### src/rtl/vga_pkg.sv
// Shared VGA geometry presets, sync polarity constants and axis helpers.
// Imported by the axis counter and the timing generator top level.
package vga_pkg;

   localparam int SYNC_ACTIVE_LOW  = 0;
   localparam int SYNC_ACTIVE_HIGH = 1;

   // 640x480 @ 60 Hz, 25.175 MHz pixel clock
   localparam int VGA640_H_ACTIVE = 640;
   localparam int VGA640_H_FRONT  = 16;
   localparam int VGA640_H_SYNC   = 96;
   localparam int VGA640_H_BACK   = 48;
   localparam int VGA640_V_ACTIVE = 480;
   localparam int VGA640_V_FRONT  = 10;
   localparam int VGA640_V_SYNC   = 2;
   localparam int VGA640_V_BACK   = 33;

   // 800x600 @ 60 Hz, 40 MHz pixel clock
   localparam int SVGA800_H_ACTIVE = 800;
   localparam int SVGA800_H_FRONT  = 40;
   localparam int SVGA800_H_SYNC   = 128;
   localparam int SVGA800_H_BACK   = 88;
   localparam int SVGA800_V_ACTIVE = 600;
   localparam int SVGA800_V_FRONT  = 1;
   localparam int SVGA800_V_SYNC   = 4;
   localparam int SVGA800_V_BACK   = 23;

   function automatic int axis_total(input int active, input int front,
                                     input int sync, input int back);
      return active + front + sync + back;
   endfunction

endpackage

### src/rtl/vga_timing_gen_if.sv
// Pixel-tick input and raster timing outputs of the VGA timing generator.
// master = timing generator, slave = display pipeline consumer.
interface vga_timing_gen_if #(
   parameter int POS_W = 10
);
   logic             enable;
   logic             hSync;
   logic             vSync;
   logic [POS_W-1:0] hPos;
   logic [POS_W-1:0] vPos;
   logic             active;
   logic             lineStart;
   logic             frameStart;
   logic             lineFetch;

   modport master (
      input  enable,
      output hSync, vSync, hPos, vPos, active, lineStart, frameStart, lineFetch
   );

   modport slave (
      output enable,
      input  hSync, vSync, hPos, vPos, active, lineStart, frameStart, lineFetch
   );
endinterface

### src/rtl/vga_axis_counter.sv
// One raster axis: position counter with exact terminal-value wrap and registered sync.
// pos_next/in_active expose next-state values so the top can register zero-skew outputs.
module vga_axis_counter
   import vga_pkg::*;
#(
   parameter int ACTIVE = 640,
   parameter int FRONT  = 16,
   parameter int SYNC   = 96,
   parameter int BACK   = 48,
   parameter int POL    = SYNC_ACTIVE_LOW,
   parameter int W      = 10
) (
   input  logic         clk,
   input  logic         reset,
   input  logic         advance,
   output logic [W-1:0] pos,
   output logic [W-1:0] pos_next,
   output logic         wrap,
   output logic         in_active,
   output logic         sync
);

   localparam int         TOTAL      = axis_total(ACTIVE, FRONT, SYNC, BACK);
   localparam logic [W-1:0] LAST       = W'(TOTAL - 1);
   localparam logic [W-1:0] ACT_END    = W'(ACTIVE);
   localparam logic [W-1:0] SYNC_START = W'(ACTIVE + FRONT);
   localparam logic [W-1:0] SYNC_END   = W'(ACTIVE + FRONT + SYNC);
   localparam logic         ASSERTED   = (POL != 0);

   logic sync_next;

   always_comb begin
      wrap      = advance && (pos == LAST);
      pos_next  = pos;
      if (wrap)
         pos_next = '0;
      else if (advance)
         pos_next = pos + W'(1);
      in_active = (pos_next < ACT_END);
      sync_next = ((pos_next >= SYNC_START) && (pos_next < SYNC_END)) ? ASSERTED : ~ASSERTED;
   end

   always_ff @(posedge clk or negedge reset) begin
      if (!reset) begin
         pos  <= '0;
         sync <= ~ASSERTED;
      end else if (advance) begin
         pos  <= pos_next;
         sync <= sync_next;
      end
   end

endmodule

### src/rtl/vga_timing_gen.sv
// Parametrised VGA raster timing generator: sync, blanking, coordinates and event strobes.
// Every output is registered from next-state counter values, so all outputs describe the same pixel.
module vga_timing_gen
   import vga_pkg::*;
#(
   parameter int H_ACTIVE   = VGA640_H_ACTIVE,
   parameter int H_FRONT    = VGA640_H_FRONT,
   parameter int H_SYNC     = VGA640_H_SYNC,
   parameter int H_BACK     = VGA640_H_BACK,
   parameter int V_ACTIVE   = VGA640_V_ACTIVE,
   parameter int V_FRONT    = VGA640_V_FRONT,
   parameter int V_SYNC     = VGA640_V_SYNC,
   parameter int V_BACK     = VGA640_V_BACK,
   parameter int H_SYNC_POL = SYNC_ACTIVE_LOW,
   parameter int V_SYNC_POL = SYNC_ACTIVE_LOW,
   parameter int FETCH_LEAD = 32,
   parameter int POS_W      = 10
) (
   input  logic      clk,
   input  logic      reset,
   vga_timing_gen_if.master bus
);

   localparam int             H_TOTAL   = axis_total(H_ACTIVE, H_FRONT, H_SYNC, H_BACK);
   localparam int             V_TOTAL   = axis_total(V_ACTIVE, V_FRONT, V_SYNC, V_BACK);
   localparam logic [POS_W-1:0] V_LAST    = POS_W'(V_TOTAL - 1);
   localparam logic [POS_W-1:0] V_ACT_END = POS_W'(V_ACTIVE);
   localparam logic [POS_W-1:0] FETCH_POS = POS_W'(H_TOTAL - FETCH_LEAD);

   logic [POS_W-1:0] h_pos, h_pos_next, v_pos, v_pos_next, v_following;
   logic             h_wrap, v_wrap, h_act, v_act, h_sync, v_sync;
   logic             v_advance, next_line_visible;
   logic             active, line_start, frame_start, line_fetch;

   assign v_advance = bus.enable & h_wrap;

   vga_axis_counter #(
      .ACTIVE (H_ACTIVE), .FRONT (H_FRONT), .SYNC (H_SYNC), .BACK (H_BACK),
      .POL    (H_SYNC_POL), .W (POS_W)
   ) u_h_axis (
      .clk       (clk),
      .reset     (reset),
      .advance   (bus.enable),
      .pos       (h_pos),
      .pos_next  (h_pos_next),
      .wrap      (h_wrap),
      .in_active (h_act),
      .sync      (h_sync)
   );

   vga_axis_counter #(
      .ACTIVE (V_ACTIVE), .FRONT (V_FRONT), .SYNC (V_SYNC), .BACK (V_BACK),
      .POL    (V_SYNC_POL), .W (POS_W)
   ) u_v_axis (
      .clk       (clk),
      .reset     (reset),
      .advance   (v_advance),
      .pos       (v_pos),
      .pos_next  (v_pos_next),
      .wrap      (v_wrap),
      .in_active (v_act),
      .sync      (v_sync)
   );

   // The fetch point is never at hPos 0, so v_pos_next is the line the fetch belongs to.
   always_comb begin
      v_following       = (v_pos_next == V_LAST) ? '0 : v_pos_next + POS_W'(1);
      next_line_visible = (v_following < V_ACT_END);
   end

   always_ff @(posedge clk or negedge reset) begin
      if (!reset) begin
         active      <= 1'b1;
         line_start  <= 1'b0;
         frame_start <= 1'b0;
         line_fetch  <= 1'b0;
      end else begin
         line_start  <= h_wrap;
         frame_start <= h_wrap & v_wrap;
         line_fetch  <= bus.enable && (h_pos_next == FETCH_POS) && next_line_visible;
         if (bus.enable)
            active <= h_act & v_act;
      end
   end

   assign bus.hPos       = h_pos;
   assign bus.vPos       = v_pos;
   assign bus.hSync      = h_sync;
   assign bus.vSync      = v_sync;
   assign bus.active     = active;
   assign bus.lineStart  = line_start;
   assign bus.frameStart = frame_start;
   assign bus.lineFetch  = line_fetch;

endmodule

### src/flat_wrapper.sv
// flat-port wrapper written by rule: the top's interface ports become plain ports
module vga_timing_gen_flat import vga_pkg::*;
#(
   parameter int H_ACTIVE   = VGA640_H_ACTIVE,
   parameter int H_FRONT    = VGA640_H_FRONT,
   parameter int H_SYNC     = VGA640_H_SYNC,
   parameter int H_BACK     = VGA640_H_BACK,
   parameter int V_ACTIVE   = VGA640_V_ACTIVE,
   parameter int V_FRONT    = VGA640_V_FRONT,
   parameter int V_SYNC     = VGA640_V_SYNC,
   parameter int V_BACK     = VGA640_V_BACK,
   parameter int H_SYNC_POL = SYNC_ACTIVE_LOW,
   parameter int V_SYNC_POL = SYNC_ACTIVE_LOW,
   parameter int FETCH_LEAD = 32,
   parameter int POS_W      = 10
)
  (clk, reset, bus_enable, bus_hSync, bus_vSync, bus_hPos, bus_vPos, bus_active, bus_lineStart, bus_frameStart, bus_lineFetch);
  vga_timing_gen_if #(.POS_W(POS_W)) bus_i ();
  input  logic clk;
  input  logic reset;
  input wire logic [$bits(bus_i.enable)-1:0] bus_enable;
  output wire logic [$bits(bus_i.hSync)-1:0] bus_hSync;
  output wire logic [$bits(bus_i.vSync)-1:0] bus_vSync;
  output wire logic [$bits(bus_i.hPos)-1:0] bus_hPos;
  output wire logic [$bits(bus_i.vPos)-1:0] bus_vPos;
  output wire logic [$bits(bus_i.active)-1:0] bus_active;
  output wire logic [$bits(bus_i.lineStart)-1:0] bus_lineStart;
  output wire logic [$bits(bus_i.frameStart)-1:0] bus_frameStart;
  output wire logic [$bits(bus_i.lineFetch)-1:0] bus_lineFetch;
  assign bus_i.enable = bus_enable;
  assign bus_hSync = bus_i.hSync;
  assign bus_vSync = bus_i.vSync;
  assign bus_hPos = bus_i.hPos;
  assign bus_vPos = bus_i.vPos;
  assign bus_active = bus_i.active;
  assign bus_lineStart = bus_i.lineStart;
  assign bus_frameStart = bus_i.frameStart;
  assign bus_lineFetch = bus_i.lineFetch;
  vga_timing_gen #(.H_ACTIVE(H_ACTIVE), .H_FRONT(H_FRONT), .H_SYNC(H_SYNC), .H_BACK(H_BACK), .V_ACTIVE(V_ACTIVE), .V_FRONT(V_FRONT), .V_SYNC(V_SYNC), .V_BACK(V_BACK), .H_SYNC_POL(H_SYNC_POL), .V_SYNC_POL(V_SYNC_POL), .FETCH_LEAD(FETCH_LEAD), .POS_W(POS_W)) u_core (.clk(clk), .reset(reset), .bus(bus_i));
endmodule
### config.mk
export PLATFORM = asap7
export DESIGN_NAME = vga_timing_gen_flat
export DESIGN_NICKNAME = d
export VERILOG_FILES = /design/src/rtl/vga_pkg.sv /design/src/rtl/vga_timing_gen_if.sv /design/src/rtl/vga_axis_counter.sv /design/src/rtl/vga_timing_gen.sv /design/src/flat_wrapper.sv
export SDC_FILE = /design/constraint.sdc
export NUM_CORES = 1
export LEC_CHECK = 0
export ABC_AREA = 1
export BUFFER_PORTS_ARGS = -buffer_cell BUFx2_ASAP7_75t_R
export CORE_ASPECT_RATIO = 0.75
export CORE_UTILIZATION = 59
export CORNER = TC
export CTS_CLUSTER_SIZE = 8
export DETAILED_ROUTE_END_ITERATION = 10
export PLACE_DENSITY = 0.87
export REMOVE_ABC_BUFFERS = 1
export SLEW_MARGIN = 5
export SYNTH_ARGS = -nofsm -noshare
export SYNTH_HDL_FRONTEND = slang
export SYNTH_HIERARCHICAL = 1
export SYNTH_MINIMUM_KEEP_SIZE = 0
export SYNTH_SLANG_ARGS = --single-unit
### constraint.sdc
# times in ps, capacitances in fF
create_clock -name clk -period 480 [get_ports clk]
set_clock_uncertainty 5 [all_clocks]
set_input_delay 72 -clock clk [delete_from_list [all_inputs] [get_ports clk]]
set_output_delay 72 -clock clk [all_outputs]
set_load 2 [all_outputs]
==> qor.yml <==
outcome: "completed"
place.gp.congestion: 0.526
initial_core_util_pct: 61.3
hold_slack_ps: 28.3
peakVddDrop_v: 0.00381
finalSetupTns_ps: 0
seqCellArea_um2: 9.86
clk_latency_ps: 50
hold_path.class: "in -> async"
p_per_area_mw_per_mm2: 7640
path_class: "reg -> reg"
grtUsagem2_pct: 19.3
vias: 1901
area_growth_pct: 15.1
rrSetupSlack_ps: 39
cts_tree: "done"
path_max_fanout: 6
yosysWarnings: 35
rows: 22
cp-start-kind: "flip-flop"
synth-xor-area-share_pct: 9.18
cts_buffer_depth: 2
grt_util_m3_pct: 13.8
synthArstFlopShare_pct: 100
endpoint: "u_core/bus.lineFetch"
drt_iter0_drc: 41
grt_pass1_wl_um: 805
numClockSinks: 26
grt_pass1_vias: 1749
die_h_um: 8.14
antenna_cells: 0
synth_area_leaders: "DFFASRHQNx1 (33%), NOR2x1 (8.8%), XOR2x2 (8.1%), NOR2x2 (4.9%), AOI21x1 (4.7%)"
drtAntennaViolNets: 0
clk_pin_slew_worst_paths_ps: 42
final_nets: 282
multiInputGateArea_um2: 17.1
relSlewSlack_pct: 61.5
postLayoutCellArea_um2: 34.2
synth_area_per_cell_um2: 0.133
layoutNonFillerInstCount: 321
io-pin-count: 29
timing.rr.end: "u_core/bus.lineFetch"
endpoint_kind: "flip-flop"
clock.fmax_mhz: 2270
post-route-drc-count: 0
cts.htree.levels: 1
core_um2: 48.4
period_needed_ps: 441
synth_seq_area_share_pct: 33.2
synthCells: 223
crit_required_ps: 528
grtUsagem4_pct: 2.71
yosysTopAreaCellShare_pct: 33.2
cts_root_buf: "BUFx2"
ys_types: 27
via_per_inst: 5.92
avgRoutedWirePerCell_um: 1.47
fin_ws_ps: 39.4
slew_violations: 0
routed_wl_um: 472
netlist_area_um2: 29.7
drv_cap: 0
grt_max_degree: 27
place_ws_ps: 41.5
numCtsBuffers: 3
synth_most_common_cell: "INVx1"
synth_compound_area_share_pct: 11.0
post_dp_cell_area_um2: 34.0
drive_above_1_share_pct: 37.5
synth_common_cells: "INVx1 (32), NOR2x1 (30), DFFASRHQNx1 (26)"
worstPathArrival_ps: 488
dp_hpwl_um: 402
finalHoldViolations: 0
first_pass_iters: 3
worst_pin_slew_ps: 123
overflow: 0
cts_setup_buffers: 0
dieWidth_um: 10.2
synth_fa_ha_area_share_pct: 0
track_usage_pct: 7.56
cts_hold_buf: 0
port_buffers: 28
synth_comb_area_leader: "simple AND/OR/NAND/NOR gates"
ys_ff_latch: 26
r2r_start: "u_core/u_h_axis/pos[1]"
top_usage_layer: "M2"
synthSimpleGateAreaFrac_pct: 37.3
layout_worst_path_cycle_share_pct: 91.8
startpoint: "u_core/u_h_axis/pos[1]"
placed_cells: 318
fillers: 269
setup_viol: 0
synth_top_cell_by_area: "DFFASRHQNx1"
die_area_um2: 83.0
rsz0062_at_grt: "false"
cts_resized: 0
rr_worst_depth: 16
p_leak_nw: 27.3
ys.flop_type: "DFFASRHQNx1"
## logic make-up (layout without fill, tap and decap cells)
family                 Yosys count  after routing
XOR/XNOR                        17             17
flip-flops                      26             26
AO/OA/AOI/OAI                   30             30
other                            3             26
buffers and inverters           49             80
AND/OR/NAND/NOR                 98             98
## power breakdown
part	internal, mW	switching [mW]	leakage (nW)	total, mW
registers	0.0736	0.0185	4.50	0.0921
clock network	0.00658	0.0185	0.205	0.0251
logic	0.0637	0.0804	22.6	0.144
total	0.144	0.117	27.3	0.261
## area by class of cell
| class | count | area share (%) |
|---|---|---|
| multi-input cells | 145 | 50.0 |
| flip-flops and latches | 26 | 28.8 |
| inverters | 48 | 7.25 |
| repair buffers | 29 | 6.23 |
| well taps | 44 | 3.75 |
| tie cells | 26 | 3.33 |
| clock buffers | 3 | 0.640 |
## how the worst min path moves through the flow
stage                          from                     end  slack (ps)  cells past startpoint
6_report                      reset  u_core/u_v_axis/pos[6]          28                      1
3_5_place_dp   u_core/u_v_axis/sync    u_core/u_v_axis/sync          64                      3
4_1_cts                       reset  u_core/u_v_axis/pos[6]          28                      1
3_3_place_gp   u_core/u_h_axis/sync    u_core/u_h_axis/sync          63                      3
5_1_grt                       reset  u_core/u_v_axis/pos[6]          28                      1
2_1_floorplan                 reset       u_core/bus.active          40                      0
## metal layers
metal  routed length [um]  part of all wire (%)
M2                    186                    39
M4                     51                    11
M6                      0                     0
M3                    224                    47
M5                     10                   2.1
M7                      0                     0
## metrics by stage
stage / power, mW / util [%]
3_3_place_gp: 0.237 / 70.1
6_report: 0.261 / 70.6
3_5_place_dp: 0.239 / 70.1
2_1_floorplan: 0.210 / -
5_1_grt: 0.270 / 70.6
4_1_cts: 0.263 / 70.6
## worst max-delay path, cell delays in order (launching register included)
cell,delay [ps]
DFFASRHQNx1,86
NOR2x2,25
INVx1,19
NOR2x2,19
AND3x1,25
AND2x2,33
NAND2x2,26
INVx4,16
NAND3x2,22
NOR2x2,26
AO21x2,36
AND2x4,24
INVx2,11
AND3x1,26
NAND2x1,11
AOI21x1,17
NOR2x2,13
## layout by cell type (no fill, tap or decap), types with 2 or more instances in the layout
| cell | netlist | routed |
|---|---|---|
| NAND3x2 | 2 | 2 |
| INVx1 | 32 | 32 |
| OAI21x1 | 9 | 9 |
| XNOR2x2 | 2 | 2 |
| NOR2x2 | 10 | 10 |
| NOR3x1 | 5 | 5 |
| XOR2x2 | 15 | 15 |
| DFFASRHQNx1 | 26 | 26 |
| BUFx2 | 0 | 31 |
| AO21x1 | 6 | 6 |
| TIEHIx1 | 3 | 26 |
| OA21x2 | 2 | 2 |
| AOI21x1 | 12 | 12 |
| AND2x2 | 10 | 10 |
| NAND2x2 | 9 | 9 |
| INVx2 | 12 | 12 |
| NAND3x1 | 3 | 3 |
| AND2x4 | 3 | 3 |
| AND3x1 | 8 | 8 |
| NAND2x1 | 15 | 15 |
| NOR2x1 | 30 | 30 |
| INVx4 | 3 | 3 |
## registers in the layout (all words and copies together) (netlist names)
signal,flops
u_core/u_h_axis/sync,1
u_core/u_v_axis/sync,1
u_core/bus.frameStart,1
u_core/u_h_axis/pos,10
u_core/bus.lineFetch,1
u_core/u_v_axis/pos,10
u_core/bus.active,1
u_core/bus.lineStart,1
Note: power is estimated with default switching activity, not from simulation.
